--- config.mk ---
export PLATFORM = asap7
export DESIGN_NAME = traffic_seq_ctrl
export DESIGN_NICKNAME = d
export VERILOG_FILES = /design/src/rtl/traffic_seq_ctrl.sv
export SDC_FILE = /design/constraint.sdc
export NUM_CORES = 1
export LEC_CHECK = 0
export BUFFER_PORTS_ARGS = -buffer_cell BUFx2_ASAP7_75t_R
export CAP_MARGIN = 5
export CORE_UTILIZATION = 40
export CORNER = TC
export DETAILED_ROUTE_END_ITERATION = 6
export GPL_ROUTABILITY_DRIVEN = 1
export HOLD_SLACK_MARGIN = 15.0
export PLACE_DENSITY = 0.61
export REMOVE_ABC_BUFFERS = 1
export SYNTH_ARGS = -nofsm -noshare
export SYNTH_HDL_FRONTEND = slang
export SYNTH_SLANG_ARGS = --single-unit
--- constraint.sdc ---
# times in ps, capacitances in fF
create_clock -name clk -period 880 [get_ports clk]
set_clock_uncertainty 10 [all_clocks]
set_input_delay 88 -clock clk [delete_from_list [all_inputs] [get_ports clk]]
set_output_delay 88 -clock clk [all_outputs]
set_load 0.5 [all_outputs]
--- src/rtl/traffic_seq_ctrl.sv ---
// Traffic-light sequencer: steps main/side green and yellow phases plus an optional
// walk phase, each timed by a duration fetched from the time-parameter block.
module traffic_seq_ctrl #(
    parameter int SYNC_STAGES = 2,
    parameter int MIN_TIME    = 1
) (
    input  logic       clk,
    input  logic       reset,
    input  logic       one_sec_en,
    input  logic       sensor,
    input  logic       walk_req,
    input  logic       prog_sync,
    input  logic [3:0] time_val,
    output logic [1:0] intervel,
    output logic [2:0] main_light,
    output logic [2:0] side_light,
    output logic       walk,
    output logic       busy_load
);

    typedef enum logic [2:0] {
        S_MG1 = 3'd0,
        S_MG2 = 3'd1,
        S_MY  = 3'd2,
        S_SG  = 3'd3,
        S_SY  = 3'd4,
        S_WK  = 3'd5
    } state_t;

    localparam logic [1:0] SEL_TBASE = 2'b00;
    localparam logic [1:0] SEL_TEXT  = 2'b01;
    localparam logic [1:0] SEL_TYEL  = 2'b10;

    localparam logic [2:0] LAMP_RED = 3'b100;
    localparam logic [2:0] LAMP_YEL = 3'b010;
    localparam logic [2:0] LAMP_GRN = 3'b001;

    localparam logic [3:0] MIN_T = 4'(MIN_TIME);

    // Registered state
    state_t                 state_q, state_d;
    logic [SYNC_STAGES-1:0] sensor_sync_q, walk_sync_q;
    logic                   walk_latch_q, walk_latch_d;
    logic                   busy_q, busy_d;
    logic                   settle_q, settle_d;
    logic [3:0]             cnt_q, cnt_d;
    logic [1:0]             sel_q, sel_d;
    logic [2:0]             main_q, main_d;
    logic [2:0]             side_q, side_d;
    logic                   walk_q, walk_d;

    logic       sensor_s;
    logic       walk_s;
    logic       expire;
    logic       enter;
    logic [3:0] load_val;

    assign sensor_s = sensor_sync_q[SYNC_STAGES-1];
    assign walk_s   = walk_sync_q[SYNC_STAGES-1];

    // Expiry is the tick that finds the counter at its last second.
    assign expire   = !busy_q && one_sec_en && (cnt_q == 4'd1);
    assign load_val = (time_val < MIN_T) ? MIN_T : time_val;

    always_comb begin
        // NOTE: every signal gets a default before any branch so no latch is inferred.
        state_d      = state_q;
        enter        = 1'b0;
        sel_d        = sel_q;
        main_d       = main_q;
        side_d       = side_q;
        walk_d       = walk_q;
        busy_d       = busy_q;
        settle_d     = settle_q;
        cnt_d        = cnt_q;
        walk_latch_d = walk_latch_q | walk_s;

        if (prog_sync) begin
            state_d = S_MG1;
            enter   = 1'b1;
        end else if (expire) begin
            enter = 1'b1;
            case (state_q)
                S_MG1:   state_d = S_MG2;
                S_MG2:   state_d = S_MY;
                S_MY:    state_d = sensor_s ? S_SG : (walk_latch_q ? S_WK : S_MG1);
                S_SG:    state_d = S_SY;
                S_SY:    state_d = walk_latch_q ? S_WK : S_MG1;
                S_WK:    state_d = S_MG1;
                default: state_d = S_MG1;
            endcase
        end

        if (enter) begin
            busy_d   = 1'b1;
            settle_d = 1'b0;
            walk_d   = 1'b0;
            case (state_d)
                S_MG1: begin
                    sel_d  = SEL_TBASE;
                    main_d = LAMP_GRN;
                    side_d = LAMP_RED;
                end
                S_MG2: begin
                    sel_d  = sensor_s ? SEL_TEXT : SEL_TBASE;
                    main_d = LAMP_GRN;
                    side_d = LAMP_RED;
                end
                S_MY: begin
                    sel_d  = SEL_TYEL;
                    main_d = LAMP_YEL;
                    side_d = LAMP_RED;
                end
                S_SG: begin
                    sel_d  = SEL_TEXT;
                    main_d = LAMP_RED;
                    side_d = LAMP_GRN;
                end
                S_SY: begin
                    sel_d  = SEL_TYEL;
                    main_d = LAMP_RED;
                    side_d = LAMP_YEL;
                end
                S_WK: begin
                    sel_d        = SEL_TEXT;
                    main_d       = LAMP_RED;
                    side_d       = LAMP_RED;
                    walk_d       = 1'b1;
                    walk_latch_d = 1'b0;
                end
                default: begin
                    sel_d  = SEL_TBASE;
                    main_d = LAMP_RED;
                    side_d = LAMP_RED;
                end
            endcase
        end else if (busy_q) begin
            // Second settle cycle: the selected duration is now on time_val.
            if (settle_q) begin
                cnt_d  = load_val;
                busy_d = 1'b0;
            end else begin
                settle_d = 1'b1;
            end
        end else if (one_sec_en && (cnt_q > 4'd1)) begin
            cnt_d = cnt_q - 4'd1;
        end
    end

    // NOTE: sequential state uses non-blocking assignments so all flops update together.
    always_ff @(posedge clk or posedge reset) begin
        if (reset) begin
            state_q       <= S_MG1;
            sensor_sync_q <= '0;
            walk_sync_q   <= '0;
            walk_latch_q  <= 1'b0;
            busy_q        <= 1'b1;
            settle_q      <= 1'b0;
            cnt_q         <= 4'd0;
            sel_q         <= SEL_TBASE;
            main_q        <= LAMP_GRN;
            side_q        <= LAMP_RED;
            walk_q        <= 1'b0;
        end else begin
            state_q       <= state_d;
            sensor_sync_q <= {sensor_sync_q[SYNC_STAGES-2:0], sensor};
            walk_sync_q   <= {walk_sync_q[SYNC_STAGES-2:0], walk_req};
            walk_latch_q  <= walk_latch_d;
            busy_q        <= busy_d;
            settle_q      <= settle_d;
            cnt_q         <= cnt_d;
            sel_q         <= sel_d;
            main_q        <= main_d;
            side_q        <= side_d;
            walk_q        <= walk_d;
        end
    end

    assign intervel   = sel_q;
    assign main_light = main_q;
    assign side_light = side_q;
    assign walk       = walk_q;
    assign busy_load  = busy_q;

endmodule

**Word level (Yosys, flattened, before mapping)**

Cells that the tools add are included.

- Register bits after elaboration: 23
- Input bits: 10
- Output and inout port bits: 10
- Word-level logic and storage cells: 62

- Add/sub/neg operators: 1
- $lt $le $gt $ge: 2
- Equality and inequality tests: 11
- Muxes and demuxes: 23
- Bitwise logic cells: 2
- Reduce and logical (&&, ||, !) cells: 12

Operators with widths:

| operator | number |
|---|---|
| 4-bit two-way mux | 4 |
| 3-bit case mux with 5 select lines | 1 |
| 3-bit by 2-bit equality test with 1-bit output (second input constant) | 4 |
| 3-bit two-way mux | 4 |
| 3-bit case mux with 2 select lines | 2 |
| 1-bit two-way mux | 11 |
| 3-bit equality test (second input constant) | 3 |
| 3-bit by 1-bit equality test with 1-bit output (second input constant) | 2 |
| 3-bit logical NOT | 2 |
| 2-bit case mux with 3 select lines | 1 |
| 2-bit OR reduction | 3 |
| 4-bit by 1-bit equality test with 1-bit output (second input constant) | 1 |
| 4-bit by 1-bit greater-than comparator with 1-bit output (second input constant) | 1 |
| 4-bit by 1-bit < comparator with 1-bit output (second input constant) | 1 |
| 2-bit nonzero test | 2 |
| 4-bit by 1-bit subtractor with 4-bit output (second input constant) | 1 |
| 1-bit logical AND | 3 |
| 3-bit AND reduction | 1 |
| 2-bit by 1-bit != test with 1-bit output (second input constant) | 1 |
| 1-bit logical NOT | 1 |
| 1-bit NOT | 1 |
| 1-bit bitwise OR | 1 |

**Longest topological paths before layout**

Gate-level depths: netlist of the first run.

- Depth in word-level cells: 8
- Depth in mapped cells: 9

**Worst setup path after synthesis of the first run**

No wires, ideal clock.

- Path type: register -> register
- From: register cnt_q[1]
- To: register side_q[2] (netlist: side_light[2])
- Arrival: 282.9 ps
- Required time: 850.1 ps
- Path slack: 567.2 ps
- Cell stages (with the launch flop): 9
- Period minus slack after synthesis: 312.8 ps
- Cells stage by stage: DFFASRHQNx1 -> AND3x1 -> AND4x1 -> OA21x2 -> AO221x2 -> INVx2 -> AND2x2 -> NAND2x1 -> OA211x2

- Longest elaborated chain between the ends: 6

Ends and longest elaborated chain:

| what | RTL line | RTL |
|---|---|---|
| start, declared | 46 | `logic [3:0] cnt_q, cnt_d;` |
| start signal, assigned | 171 | `cnt_q <= cnt_d;` |
| 4-bit by 1-bit equality test with 1-bit output (*) | 62 | `assign expire = !busy_q && one_sec_en && (cnt_q == 4'd1);` |
| 1-bit logical AND (*) | 62 |  |
| 3-bit two-way mux (*) | 81 | `end else if (expire) begin` |
| 3-bit two-way mux (*) | 78 | `if (prog_sync) begin` |
| net state_d[2] | 41 | `state_t state_q, state_d;` |
| 3-bit equality test or 3-bit by 2-bit equality test with 1-bit output (tied branches) | 98 | `case (state_d)` |
| 3-bit case mux with 2 select lines (*) | 98 |  |
| end signal, assigned | 174 | `side_q <= side_d;` |
| end, declared | 49 | `logic [2:0] side_q, side_d;` |

Mark *: on every way through the listed nets, which the timed path passes. The rest lies on a longest branch.
A chain may end at the register's enable or synchronous reset.

**Final worst setup path of the first run**

Ends and elaborated chain as after synthesis.

==> qor.json, run 1 <==
{
  "syn2layout_area_growth": {"value": 22.3, "unit": "%"},
  "worstRegToRegCells": {"value": 8},
  "slew_headroom": {"value": 36.6, "unit": "%"},
  "cp_cell_instances": {"value": "AND3x1 -> AND4x1 -> OA21x2 -> AO221x2 -> INVx2 -> AND2x2 -> NAND2x1 -> OA211x2"},
  "first_pass_grt_wire_length": {"value": 461, "unit": "µm"},
  "drt-vias-per-instance": {"value": 5.67},
  "drt.antenna.violating_nets": {"value": 0},
  "drt-m2-wl": {"value": 117, "unit": "µm"},
  "globalRoute.totalOverflow": {"value": 0},
  "max-vdd-ir-drop": {"value": 0.819, "unit": "mV"},
  "cts.root.buffer_cell": {"value": "BUFx2_ASAP7_75t_R"},
  "power": {"value": 68.6, "unit": "µW"},
  "placementRows": {"value": 23},
  "grt.total_usage": {"value": 5.06, "unit": "%"},
  "vias_in_the_first_global_route": {"value": 1078},
  "yosys_register_bits": {"value": 23},
  "max_clock_freq": {"value": 2.95, "unit": "GHz"},
  "die_y": {"value": 8.55, "unit": "µm"},
  "timing.max_cap.violations": {"value": 0},
  "netlist_top_cells_area": {"value": "DFFASRHQNx1_ASAP7_75t_R (51%), AO21x1_ASAP7_75t_R (7.1%), INVx1_ASAP7_75t_R (5.4%)"},
  "gpl.final_weighted_congestion": {"value": 0.467},
  "worstSkewPairLatency": {"value": 48, "unit": "ps"},
  "cp_data_arrival_time": {"value": 362, "unit": "ps"},
  "hold_path_depth": {"value": 1},
  "post-route-min-period": {"value": 339, "unit": "ps"},
  "worst_setup_hold_path_clk_slew": {"value": 39, "unit": "ps"},
  "power.density": {"value": 3270, "unit": "nW/µm²"},
  "timing.setup.tns": {"value": 0, "unit": "ps"},
  "finalHoldViolations": {"value": 0},
  "numCtsBuffers": {"value": 3},
  "ctsLongestPathBuffers": {"value": 2},
  "postSynth.asyncResetShare": {"value": 100, "unit": "%"},
  "cts_setup_buffers": {"value": 0},
  "routedWlPerCell": {"value": 1.34, "unit": "µm"},
  "holdCritStartpoint": {"value": "walk_req"},
  "syn-cell-area": {"value": 17.2, "unit": "µm²"},
  "detail_route.first_pass.iterations": {"value": 4},
  "cts_num_sinks": {"value": 23},
  "proportion_of_layout_cells_with_a_drive_suffix_above_1": {"value": 25.3, "unit": "%"},
  "r2r_end": {"value": "side_light[2]"},
  "cts_hold_repair.buffers": {"value": 0},
  "synthesized_instance_count": {"value": 120},
  "synth_cell_types": {"value": 28},
  "grt_max_degree": {"value": 24},
  "setup.reg_to_reg.worst_slack": {"value": 541, "unit": "ps"},
  "design.die.area": {"value": 73.1, "unit": "µm²"},
  "antenna_diode_count": {"value": 0},
  "post_synth.cell_area_avg": {"value": 0.143, "unit": "µm²"},
  "yosys_warnings": {"value": 1},
  "detailed_route_drc_error_count": {"value": 0},
  "status": {"value": "finished, final reports clean"},
  "floorplan.initialDensity": {"value": 42.6, "unit": "%"},
  "rsz0062_at_grt": {"value": "no"},
  "timing_worst_slew_pin_value": {"value": 203, "unit": "ps"},
  "place.port_buffers": {"value": 19},
  "share_of_the_yosys_chip_area_belonging_to_registers": {"value": 50.8, "unit": "%"},
  "critical_path.max_fanout": {"value": 6},
  "yosys_top_cell_area_share": {"value": 50.8, "unit": "%"},
  "worst_setup_path_end_kind": {"value": "flip-flop"},
  "critical-path-top-delay-family": {"value": "simple AND/OR/NAND/NOR gates"},
  "timing.rr.start": {"value": "cnt_q[1]"},
  "final.period_utilization": {"value": 38.6, "unit": "%"},
  "post_layout_nonfiller_instances": {"value": 208},
  "post_cts_resize_count": {"value": 0},
  "via_count": {"value": 1179},
  "synth_ff_type": {"value": "DFFASRHQNx1_ASAP7_75t_R"},
  "slowest_delay": {"value": 86, "unit": "ps"},
  "timing.setup.critical_path_class": {"value": "flip-flop to flip-flop"},
  "dp_cells": {"value": 204},
  "io-pin-count": {"value": 20},
  "critical-path-slowest-cell": {"value": "DFFASRHQNx1_ASAP7_75t_R"},
  "combined_buffer_and_inverter_count_along_the_critical_path": {"value": 1},
  "synth_top_area_cell": {"value": "DFFASRHQNx1_ASAP7_75t_R"},
  "detailed_place_hpwl": {"value": 220, "unit": "µm"},
  "leakage": {"value": 14.1, "unit": "nW"},
  "hold_path_class": {"value": "primary input to flip-flop"},
  "m3WireLength": {"value": 128, "unit": "µm"},
  "postRouteWirelength": {"value": 278, "unit": "µm"},
  "crit_path_start_kind": {"value": "flip-flop"},
  "nNetsFinal": {"value": 173},
  "die_width": {"value": 8.55, "unit": "µm"},
  "worst_hold_path.endpoint": {"value": "walk_sync_q[0]"},
  "tritoncts": {"value": "done"},
  "detailroute.wirelength.m4": {"value": 20, "unit": "µm"},
  "core_area": {"value": 40.2, "unit": "µm²"},
  "setup_violations": {"value": 0},
  "drt_iter0_drc": {"value": 16},
  "worst-endpoint-required": {"value": 903, "unit": "ps"},
  "drv_slew": {"value": 0},
  "htree_levels": {"value": 1}
}
==> how the worst max path moves through the flow <==
stage | start | to | depth (start not counted)
after floorplan | cnt_q[1] | side_light[2] | 8
after global placement | one_sec_en | side_light[2] | 8
after detailed placement | one_sec_en | side_light[2] | 8
after CTS | cnt_q[1] | side_light[2] | 8
after global routing | cnt_q[1] | side_light[2] | 8
final | cnt_q[1] | side_light[2] | 8
==> registers in the layout, indices dropped and copies added (netlist names) <==
| signal | flops |
|---|---|
| sensor_sync_q | 2 |
| side_light | 3 |
| intervel | 2 |
| settle_q | 1 |
| cnt_q | 4 |
| walk_sync_q | 2 |
| state_q | 3 |
| busy_load | 1 |
| main_light | 3 |
| walk_latch_q | 1 |
| walk | 1 |
==> cells by family (layout without fill, tap and decap cells) <==
family | after synthesis | after routing | synth area share (%)
compound gates | 33 | 33 | 21.1
simple gates | 38 | 38 | 20.5
flops | 23 | 23 | 50.8
buf+inv | 25 | 45 | 7.39
other cells | 1 | 23 | 0.255
==> Yosys cell counts (all sizes together) (2+ instances only) <==
library cell,count
AO32,2
OA21,4
DFFASRHQN,23
NAND2,6
OAI21,4
INV,22
OR3,4
AO221,3
BUF,3
AO22,2
NOR2,10
AO21,14
OR4,2
AND2,6
AND3,7
==> final cells by class <==
| class | count | area (µm²) |
|---|---|---|
| Sequential cell | 23 | 8.72 |
| Inverter | 22 | 0.977 |
| Timing Repair Buffer | 19 | 1.39 |
| Tie cell | 23 | 1.01 |
| Fill cell | 241 | 19.3 |
| Tap cell | 46 | 1.34 |
| Multi-Input combinational cell | 71 | 7.13 |
| Clock buffer | 4 | 0.423 |
==> stage by stage <==
step / setup slack, ps / utilization, % / hold slack [ps] / cell area (µm²)
2_1_floorplan: 566 / - / 36.6 / 17.8
3_3_place_gp: 546 / 51.1 / 37.0 / 20.6
3_5_place_dp: 543 / 51.1 / 38.0 / 20.6
4_1_cts: 541 / 52.1 / 20.7 / 21.0
5_1_grt: 532 / 52.1 / 18.7 / 21.0
6_report: 541 / 52.1 / 22.6 / 21.0
==> cell usage in the layout, fill, tap and decap left out <==
cell type / count
BUFx2_ASAP7_75t_R: 22
AO22x1_ASAP7_75t_R: 1
AO22x2_ASAP7_75t_R: 1
TIEHIx1_ASAP7_75t_R: 23
OR3x1_ASAP7_75t_R: 4
AO221x1_ASAP7_75t_R: 2
NAND2x1_ASAP7_75t_R: 4
AND4x1_ASAP7_75t_R: 1
NAND2x2_ASAP7_75t_R: 2
OAI21x1_ASAP7_75t_R: 4
AND2x2_ASAP7_75t_R: 6
AND5x1_ASAP7_75t_R: 1
DFFASRHQNx1_ASAP7_75t_R: 23
INVx1_ASAP7_75t_R: 21
AOI211x1_ASAP7_75t_R: 1
OR2x2_ASAP7_75t_R: 1
OA21x2_ASAP7_75t_R: 4
AO21x1_ASAP7_75t_R: 14
BUFx10_ASAP7_75t_R: 1
OR4x1_ASAP7_75t_R: 2
AND3x1_ASAP7_75t_R: 7
OA211x2_ASAP7_75t_R: 1
NOR2x1_ASAP7_75t_R: 10
INVx2_ASAP7_75t_R: 1
AOI21x1_ASAP7_75t_R: 1
OA22x2_ASAP7_75t_R: 1
AO221x2_ASAP7_75t_R: 1
AO32x1_ASAP7_75t_R: 2
==> routing by layer <==
metal  share of wire, %  global-route usage (%)  vias to the layer above
M1                    -                       -                      462
M2                   42                    11.6                      646
M3                   46                    9.79                       56
M4                  7.2                    1.65                       15
M5                  4.0                    1.80                        0
M6                    0                       0                        0
M7                    0                       0                        -
==> power breakdown <==
part / switching (mW) / internal (mW) / total, mW
Sequential: 0.00549 / 0.0274 / 0.0329
Combinational: 0.00899 / 0.00927 / 0.0183
Clock: 0.00911 / 0.00829 / 0.0174
Total: 0.0236 / 0.0450 / 0.0686
No activity file was read; power rests on OpenSTA's default activity.
==> run 2: changes to the inputs <==
--- a/config.mk
+++ b/config.mk
@@ -5,6 +5,7 @@
 export SDC_FILE = /design/constraint.sdc
 export NUM_CORES = 1
 export LEC_CHECK = 0
+export ABC_AREA = 1
 export BUFFER_PORTS_ARGS = -buffer_cell BUFx2_ASAP7_75t_R
 export CAP_MARGIN = 5
 export CORE_UTILIZATION = 40
@@ -12,7 +13,7 @@
 export DETAILED_ROUTE_END_ITERATION = 6
 export GPL_ROUTABILITY_DRIVEN = 1
 export HOLD_SLACK_MARGIN = 15.0
-export PLACE_DENSITY = 0.61
+export PLACE_DENSITY = 0.62
 export REMOVE_ABC_BUFFERS = 1
 export SYNTH_ARGS = -nofsm -noshare
 export SYNTH_HDL_FRONTEND = slang
==> constraint.sdc (replaced) <==
# times in ps, capacitances in fF
create_clock -name clk -period 310 [get_ports clk]
set_clock_uncertainty 10 [all_clocks]
set_input_delay 31 -clock clk [delete_from_list [all_inputs] [get_ports clk]]
set_output_delay 31 -clock clk [all_outputs]
set_load 0.5 [all_outputs]
==> run 2 against run 1 <==
Effect of this change: synthesized cell count grew 33%; maximum frequency grew 16%; critical path depth is the same; global-route usage grew 0.66 points; non-clock buffer count grew 18; die area grew 21%; critical endpoint is now intervel[0]; total power grew to 3.4 times the previous value; clock power grew to 2.9 times the previous value.
==> qor.json, run 2 <==
{
  "syn2layout_area_growth": {"value": 24.2, "unit": "%"},
  "globalRoute.totalOverflow": {"value": 0, "change": "unchanged"},
  "drt.antenna.violating_nets": {"value": 0, "change": "unchanged"},
  "synth_cell_types": {"value": 29, "change": "+3.6%"},
  "power.share.clock": {"value": 21.6, "unit": "%", "change": "-3.8 points"},
  "core_area": {"value": 53.5, "unit": "µm²", "change": "+33%"},
  "timing.max_cap.violations": {"value": 0, "change": "unchanged"},
  "combined_buffer_and_inverter_count_along_the_critical_path": {"value": 1, "change": "unchanged"},
  "drv_slew": {"value": 0, "change": "unchanged"},
  "worst_hold_path.endpoint": {"value": "cnt_q[3]"},
  "placementRows": {"value": 27, "change": "+17%"},
  "slowest_delay": {"value": 99, "unit": "ps", "change": "+13 ps"},
  "cts_hold_repair.buffers": {"value": 14, "change": "+14"},
  "hold_ws": {"value": 21.1, "unit": "ps", "change": "-1.48 ps"},
  "critical-path-slowest-cell": {"value": "DFFASRHQNx1_ASAP7_75t_R"},
  "finalHoldViolations": {"value": 0, "change": "unchanged"},
  "htree_levels": {"value": 1, "change": "unchanged"},
  "timing.critical_path.mode_cell": {"value": "OAI21x1_ASAP7_75t_R"},
  "critical_path.max_fanout": {"value": 7, "change": "+1"},
  "first_pass_grt_wire_length": {"value": 646, "unit": "µm", "change": "+40%"},
  "drt-vias-per-instance": {"value": 5.42, "change": "-4.4%"},
  "io-pin-count": {"value": 20, "change": "unchanged"},
  "via_count": {"value": 1480, "change": "+26%"},
  "r2r_end": {"value": "intervel[0]"},
  "fill_cells": {"value": 293, "change": "+22%"},
  "antenna_diode_count": {"value": 0, "change": "unchanged"},
  "ctsLongestPathBuffers": {"value": 2, "change": "unchanged"},
  "cts.root.buffer_cell": {"value": "BUFx2_ASAP7_75t_R"},
  "hold_path_class": {"value": "primary input to flip-flop"},
  "postRouteWirelength": {"value": 374, "unit": "µm", "change": "+35%"},
  "total_switching_power": {"value": 88.1, "unit": "µW", "change": "+270%"},
  "multi_input_gate_area": {"value": 11.3, "unit": "µm²", "change": "+58%"},
  "nNetsFinal": {"value": 230, "change": "+33%"},
  "worst-endpoint-required": {"value": 331, "unit": "ps", "change": "-572 ps"},
  "grt_max_degree": {"value": 18, "change": "-25%"},
  "proportion_of_layout_cells_with_a_drive_suffix_above_1": {"value": 33.3, "unit": "%", "change": "+8.0 points"},
  "detailed_place_hpwl": {"value": 301, "unit": "µm", "change": "+37%"},
  "detailed_route_drc_error_count": {"value": 0, "change": "unchanged"},
  "grt.total_usage": {"value": 5.72, "unit": "%", "change": "+0.66 points"},
  "top_library_cells_by_usage_in_the_layout_fill_and_taps_aside": {"value": "BUFx2_ASAP7_75t_R (36), INVx1_ASAP7_75t_R (27), DFFASRHQNx1_ASAP7_75t_R (23), TIEHIx1_ASAP7_75t_R (23), NAND2x1_ASAP7_75t_R (16)"},
  "dp_cells": {"value": 255, "change": "+25%"},
  "die_width": {"value": 9.41, "unit": "µm", "change": "+10%"},
  "max-vdd-ir-drop": {"value": 2.47, "unit": "mV", "change": "+200%"},
  "postSynth.asyncResetShare": {"value": 100, "unit": "%", "change": "unchanged"},
  "drt_iter0_drc": {"value": 27, "change": "+11"},
  "die_y": {"value": 9.41, "unit": "µm", "change": "+10%"},
  "post-route-min-period": {"value": 292, "unit": "ps", "change": "-47.1 ps"},
  "numCtsBuffers": {"value": 3, "change": "unchanged"},
  "post_synth.cell_area_avg": {"value": 0.137, "unit": "µm²", "change": "-4.0%"},
  "post_cts_resize_count": {"value": 0, "change": "unchanged"},
  "cp_cell_instances": {"value": "INVx2 -> OAI21x1 -> NAND2x1 -> OAI21x1 -> NAND2x2 -> NAND2x1 -> NOR2x1 -> OAI21x1"},
  "timing.rr.start": {"value": "state_q[0]"},
  "worstSkewPairLatency": {"value": 49, "unit": "ps", "change": "about the same"},
  "routedWlPerCell": {"value": 1.37, "unit": "µm", "change": "+2.5%"},
  "yosys_register_bits": {"value": 23, "change": "unchanged"},
  "yosys_top_cell_area_share": {"value": 39.7, "unit": "%", "change": "-11 points"},
  "post_layout_nonfiller_instances": {"value": 273, "change": "+31%"},
  "hold_path_depth": {"value": 5, "change": "+4"},
  "status": {"value": "finished, final reports clean"},
  "rsz0062_at_grt": {"value": "no"},
  "synth_most_common_cell": {"value": "INVx1_ASAP7_75t_R"},
  "place.port_buffers": {"value": 19, "change": "unchanged"},
  "setup.reg_to_reg.worst_slack": {"value": 18, "unit": "ps", "change": "-523 ps"},
  "design.die.area": {"value": 88.6, "unit": "µm²", "change": "+21%"},
  "leakage": {"value": 19.2, "unit": "nW", "change": "+37%"},
  "floorplan.initialDensity": {"value": 41.0, "unit": "%", "change": "-1.6 points"},
  "synthesized_instance_count": {"value": 160, "change": "+33%"},
  "syn-cell-area": {"value": 22.0, "unit": "µm²", "change": "+28%"},
  "setup_violations": {"value": 0, "change": "unchanged"},
  "timing.setup.critical_path_class": {"value": "flip-flop to flip-flop"},
  "final.period_utilization": {"value": 94.3, "unit": "%", "change": "+56 points"},
  "area.sequential": {"value": 8.72, "unit": "µm²", "change": "unchanged"},
  "vias_in_the_first_global_route": {"value": 1481, "change": "+37%"},
  "max_clock_freq": {"value": 3.42, "unit": "GHz", "change": "+16%"},
  "cp_data_arrival_time": {"value": 313, "unit": "ps", "change": "-49 ps"},
  "netSwitchingFraction": {"value": 37.9, "unit": "%", "change": "+3.5 points"},
  "netlist_top_cells_area": {"value": "DFFASRHQNx1_ASAP7_75t_R (40%), NAND2x1_ASAP7_75t_R (6.4%), INVx1_ASAP7_75t_R (5.4%)"},
  "timing_worst_slew_pin_value": {"value": 86.0, "unit": "ps", "change": "-117 ps"},
  "largest-register": {"value": "cnt_q"},
  "crit_path_start_kind": {"value": "flip-flop"},
  "worstRegToRegCells": {"value": 8, "change": "unchanged"},
  "finalCoreUtilization": {"value": 51.0, "unit": "%", "change": "-1.2 points"},
  "holdCritStartpoint": {"value": "time_val[3]"},
  "synth_ff_type": {"value": "DFFASRHQNx1_ASAP7_75t_R"},
  "timing.setup.tns": {"value": 0, "unit": "ps", "change": "unchanged"},
  "critical-path-top-delay-family": {"value": "flip-flops"},
  "p_seq_share": {"value": 40.5, "unit": "%", "change": "-7.5 points"},
  "synth_top_area_cell": {"value": "DFFASRHQNx1_ASAP7_75t_R"},
  "synth.cells.most_frequent": {"value": "INVx1_ASAP7_75t_R (27), DFFASRHQNx1_ASAP7_75t_R (23), NAND2x1_ASAP7_75t_R (16), NOR2x1_ASAP7_75t_R (13), AOI21x1_ASAP7_75t_R (10)"},
  "cts_setup_buffers": {"value": 0, "change": "unchanged"},
  "most_common_cell_after_layout_fill_and_taps_aside": {"value": "BUFx2_ASAP7_75t_R"},
  "yosys_warnings": {"value": 1, "change": "unchanged"},
  "cts_num_sinks": {"value": 23, "change": "unchanged"},
  "flip_flop_count_of_the_largest_register_after_layout": {"value": 4, "change": "unchanged"},
  "tritoncts": {"value": "done"},
  "gpl.final_weighted_congestion": {"value": 0.536, "change": "+15%"},
  "worst_setup_path_end_kind": {"value": "flip-flop"},
  "power.density": {"value": 8520, "unit": "nW/µm²", "change": "+160%"},
  "worst_setup_hold_path_clk_slew": {"value": 40, "unit": "ps", "change": "about the same"},
  "share_of_the_yosys_chip_area_belonging_to_registers": {"value": 39.7, "unit": "%", "change": "-11 points"},
  "detail_route.first_pass.iterations": {"value": 3, "change": "-1"},
  "internal_power": {"value": 145, "unit": "µW", "change": "+220%"},
  "slew_headroom": {"value": 73.1, "unit": "%", "change": "+36 points"},
  "combinationalPowerShare": {"value": 37.9, "unit": "%", "change": "+11 points"}
}
-- run 2: changes by cell type after synthesis, moves of 5 or more --
cell | previous run | this run
NAND2x1_ASAP7_75t_R | 4 | 16
NAND3x1_ASAP7_75t_R | 0 | 5
INVx1_ASAP7_75t_R | 21 | 27
AO21x1_ASAP7_75t_R | 14 | 7
AOI21x1_ASAP7_75t_R | 1 | 10
INVx2_ASAP7_75t_R | 1 | 6
-- run 2: power groups by stage --
stage	clock [mW]	sequential [mW]	combinational, mW
after floorplan	0	0.0973	0.0678
after global placement	0	0.0967	0.0848
after detailed placement	0	0.0968	0.0853
after CTS	0.0510	0.0942	0.0887
after global routing	0.0533	0.0950	0.0935
final	0.0503	0.0941	0.0882
-- run 2: cell families after synthesis --
| family | after synthesis | share of synthesized area [%] |
|---|---|---|
| buf+inv | 37 | 8.76 |
| xor+xnor | 1 | 0.730 |
| flops | 23 | 39.7 |
| simple gates | 62 | 32.5 |
| other cells | 1 | 0.199 |
| compound gates | 36 | 18.1 |
-- run 2: final cells by class --
type,instances,area share (%)
repair buffers,37,10.1
clock buffers,4,1.55
inverters,33,5.61
well taps,54,5.77
multi-input cells,99,41.3
tie cells,23,3.69
flip-flops and latches,23,31.9
-- run 2: per-layer routing --
| metal | routed length (µm) | GRT usage, % | share of wire, % | vias up |
|---|---|---|---|---|
| M1 | - | - | - | 591 |
| M6 | 0 | 0 | 0 | 0 |
| M4 | 21 | 1.35 | 5.6 | 19 |
| M3 | 193 | 12.1 | 52 | 61 |
| M2 | 142 | 12.2 | 38 | 809 |
| M5 | 16 | 2.04 | 4.3 | 0 |
| M7 | 0 | 0 | 0 | - |
-- run 2: worst max path at each step --
stage,startpoint,to,slack (ps),cells after the start
after global routing,state_q[0],intervel[0],4,8
after floorplan,busy_load,side_light[2],31,6
after global placement,cnt_q[0],intervel[0],25,9
after detailed placement,state_q[0],intervel[0],21,8
final,state_q[0],intervel[0],18,8
after CTS,state_q[0],intervel[0],17,8
-- run 2: per-stage QoR --
stage	cell area [µm²]	power [mW]	worst slack [ps]
finish	27.3	0.233	17.7
global placement	25.9	0.182	25.3
CTS	27.3	0.234	16.6
floorplan	22.5	0.165	30.7
detailed placement	25.9	0.182	21.5
global route	27.3	0.242	3.76
-- run 2: tightest hold or removal path, delay by kind of cell --
family	cells	cell delay [ps]
AO/OA/AOI/OAI	2	18
buffers and inverters	2	34
AND/OR/NAND/NOR	1	18
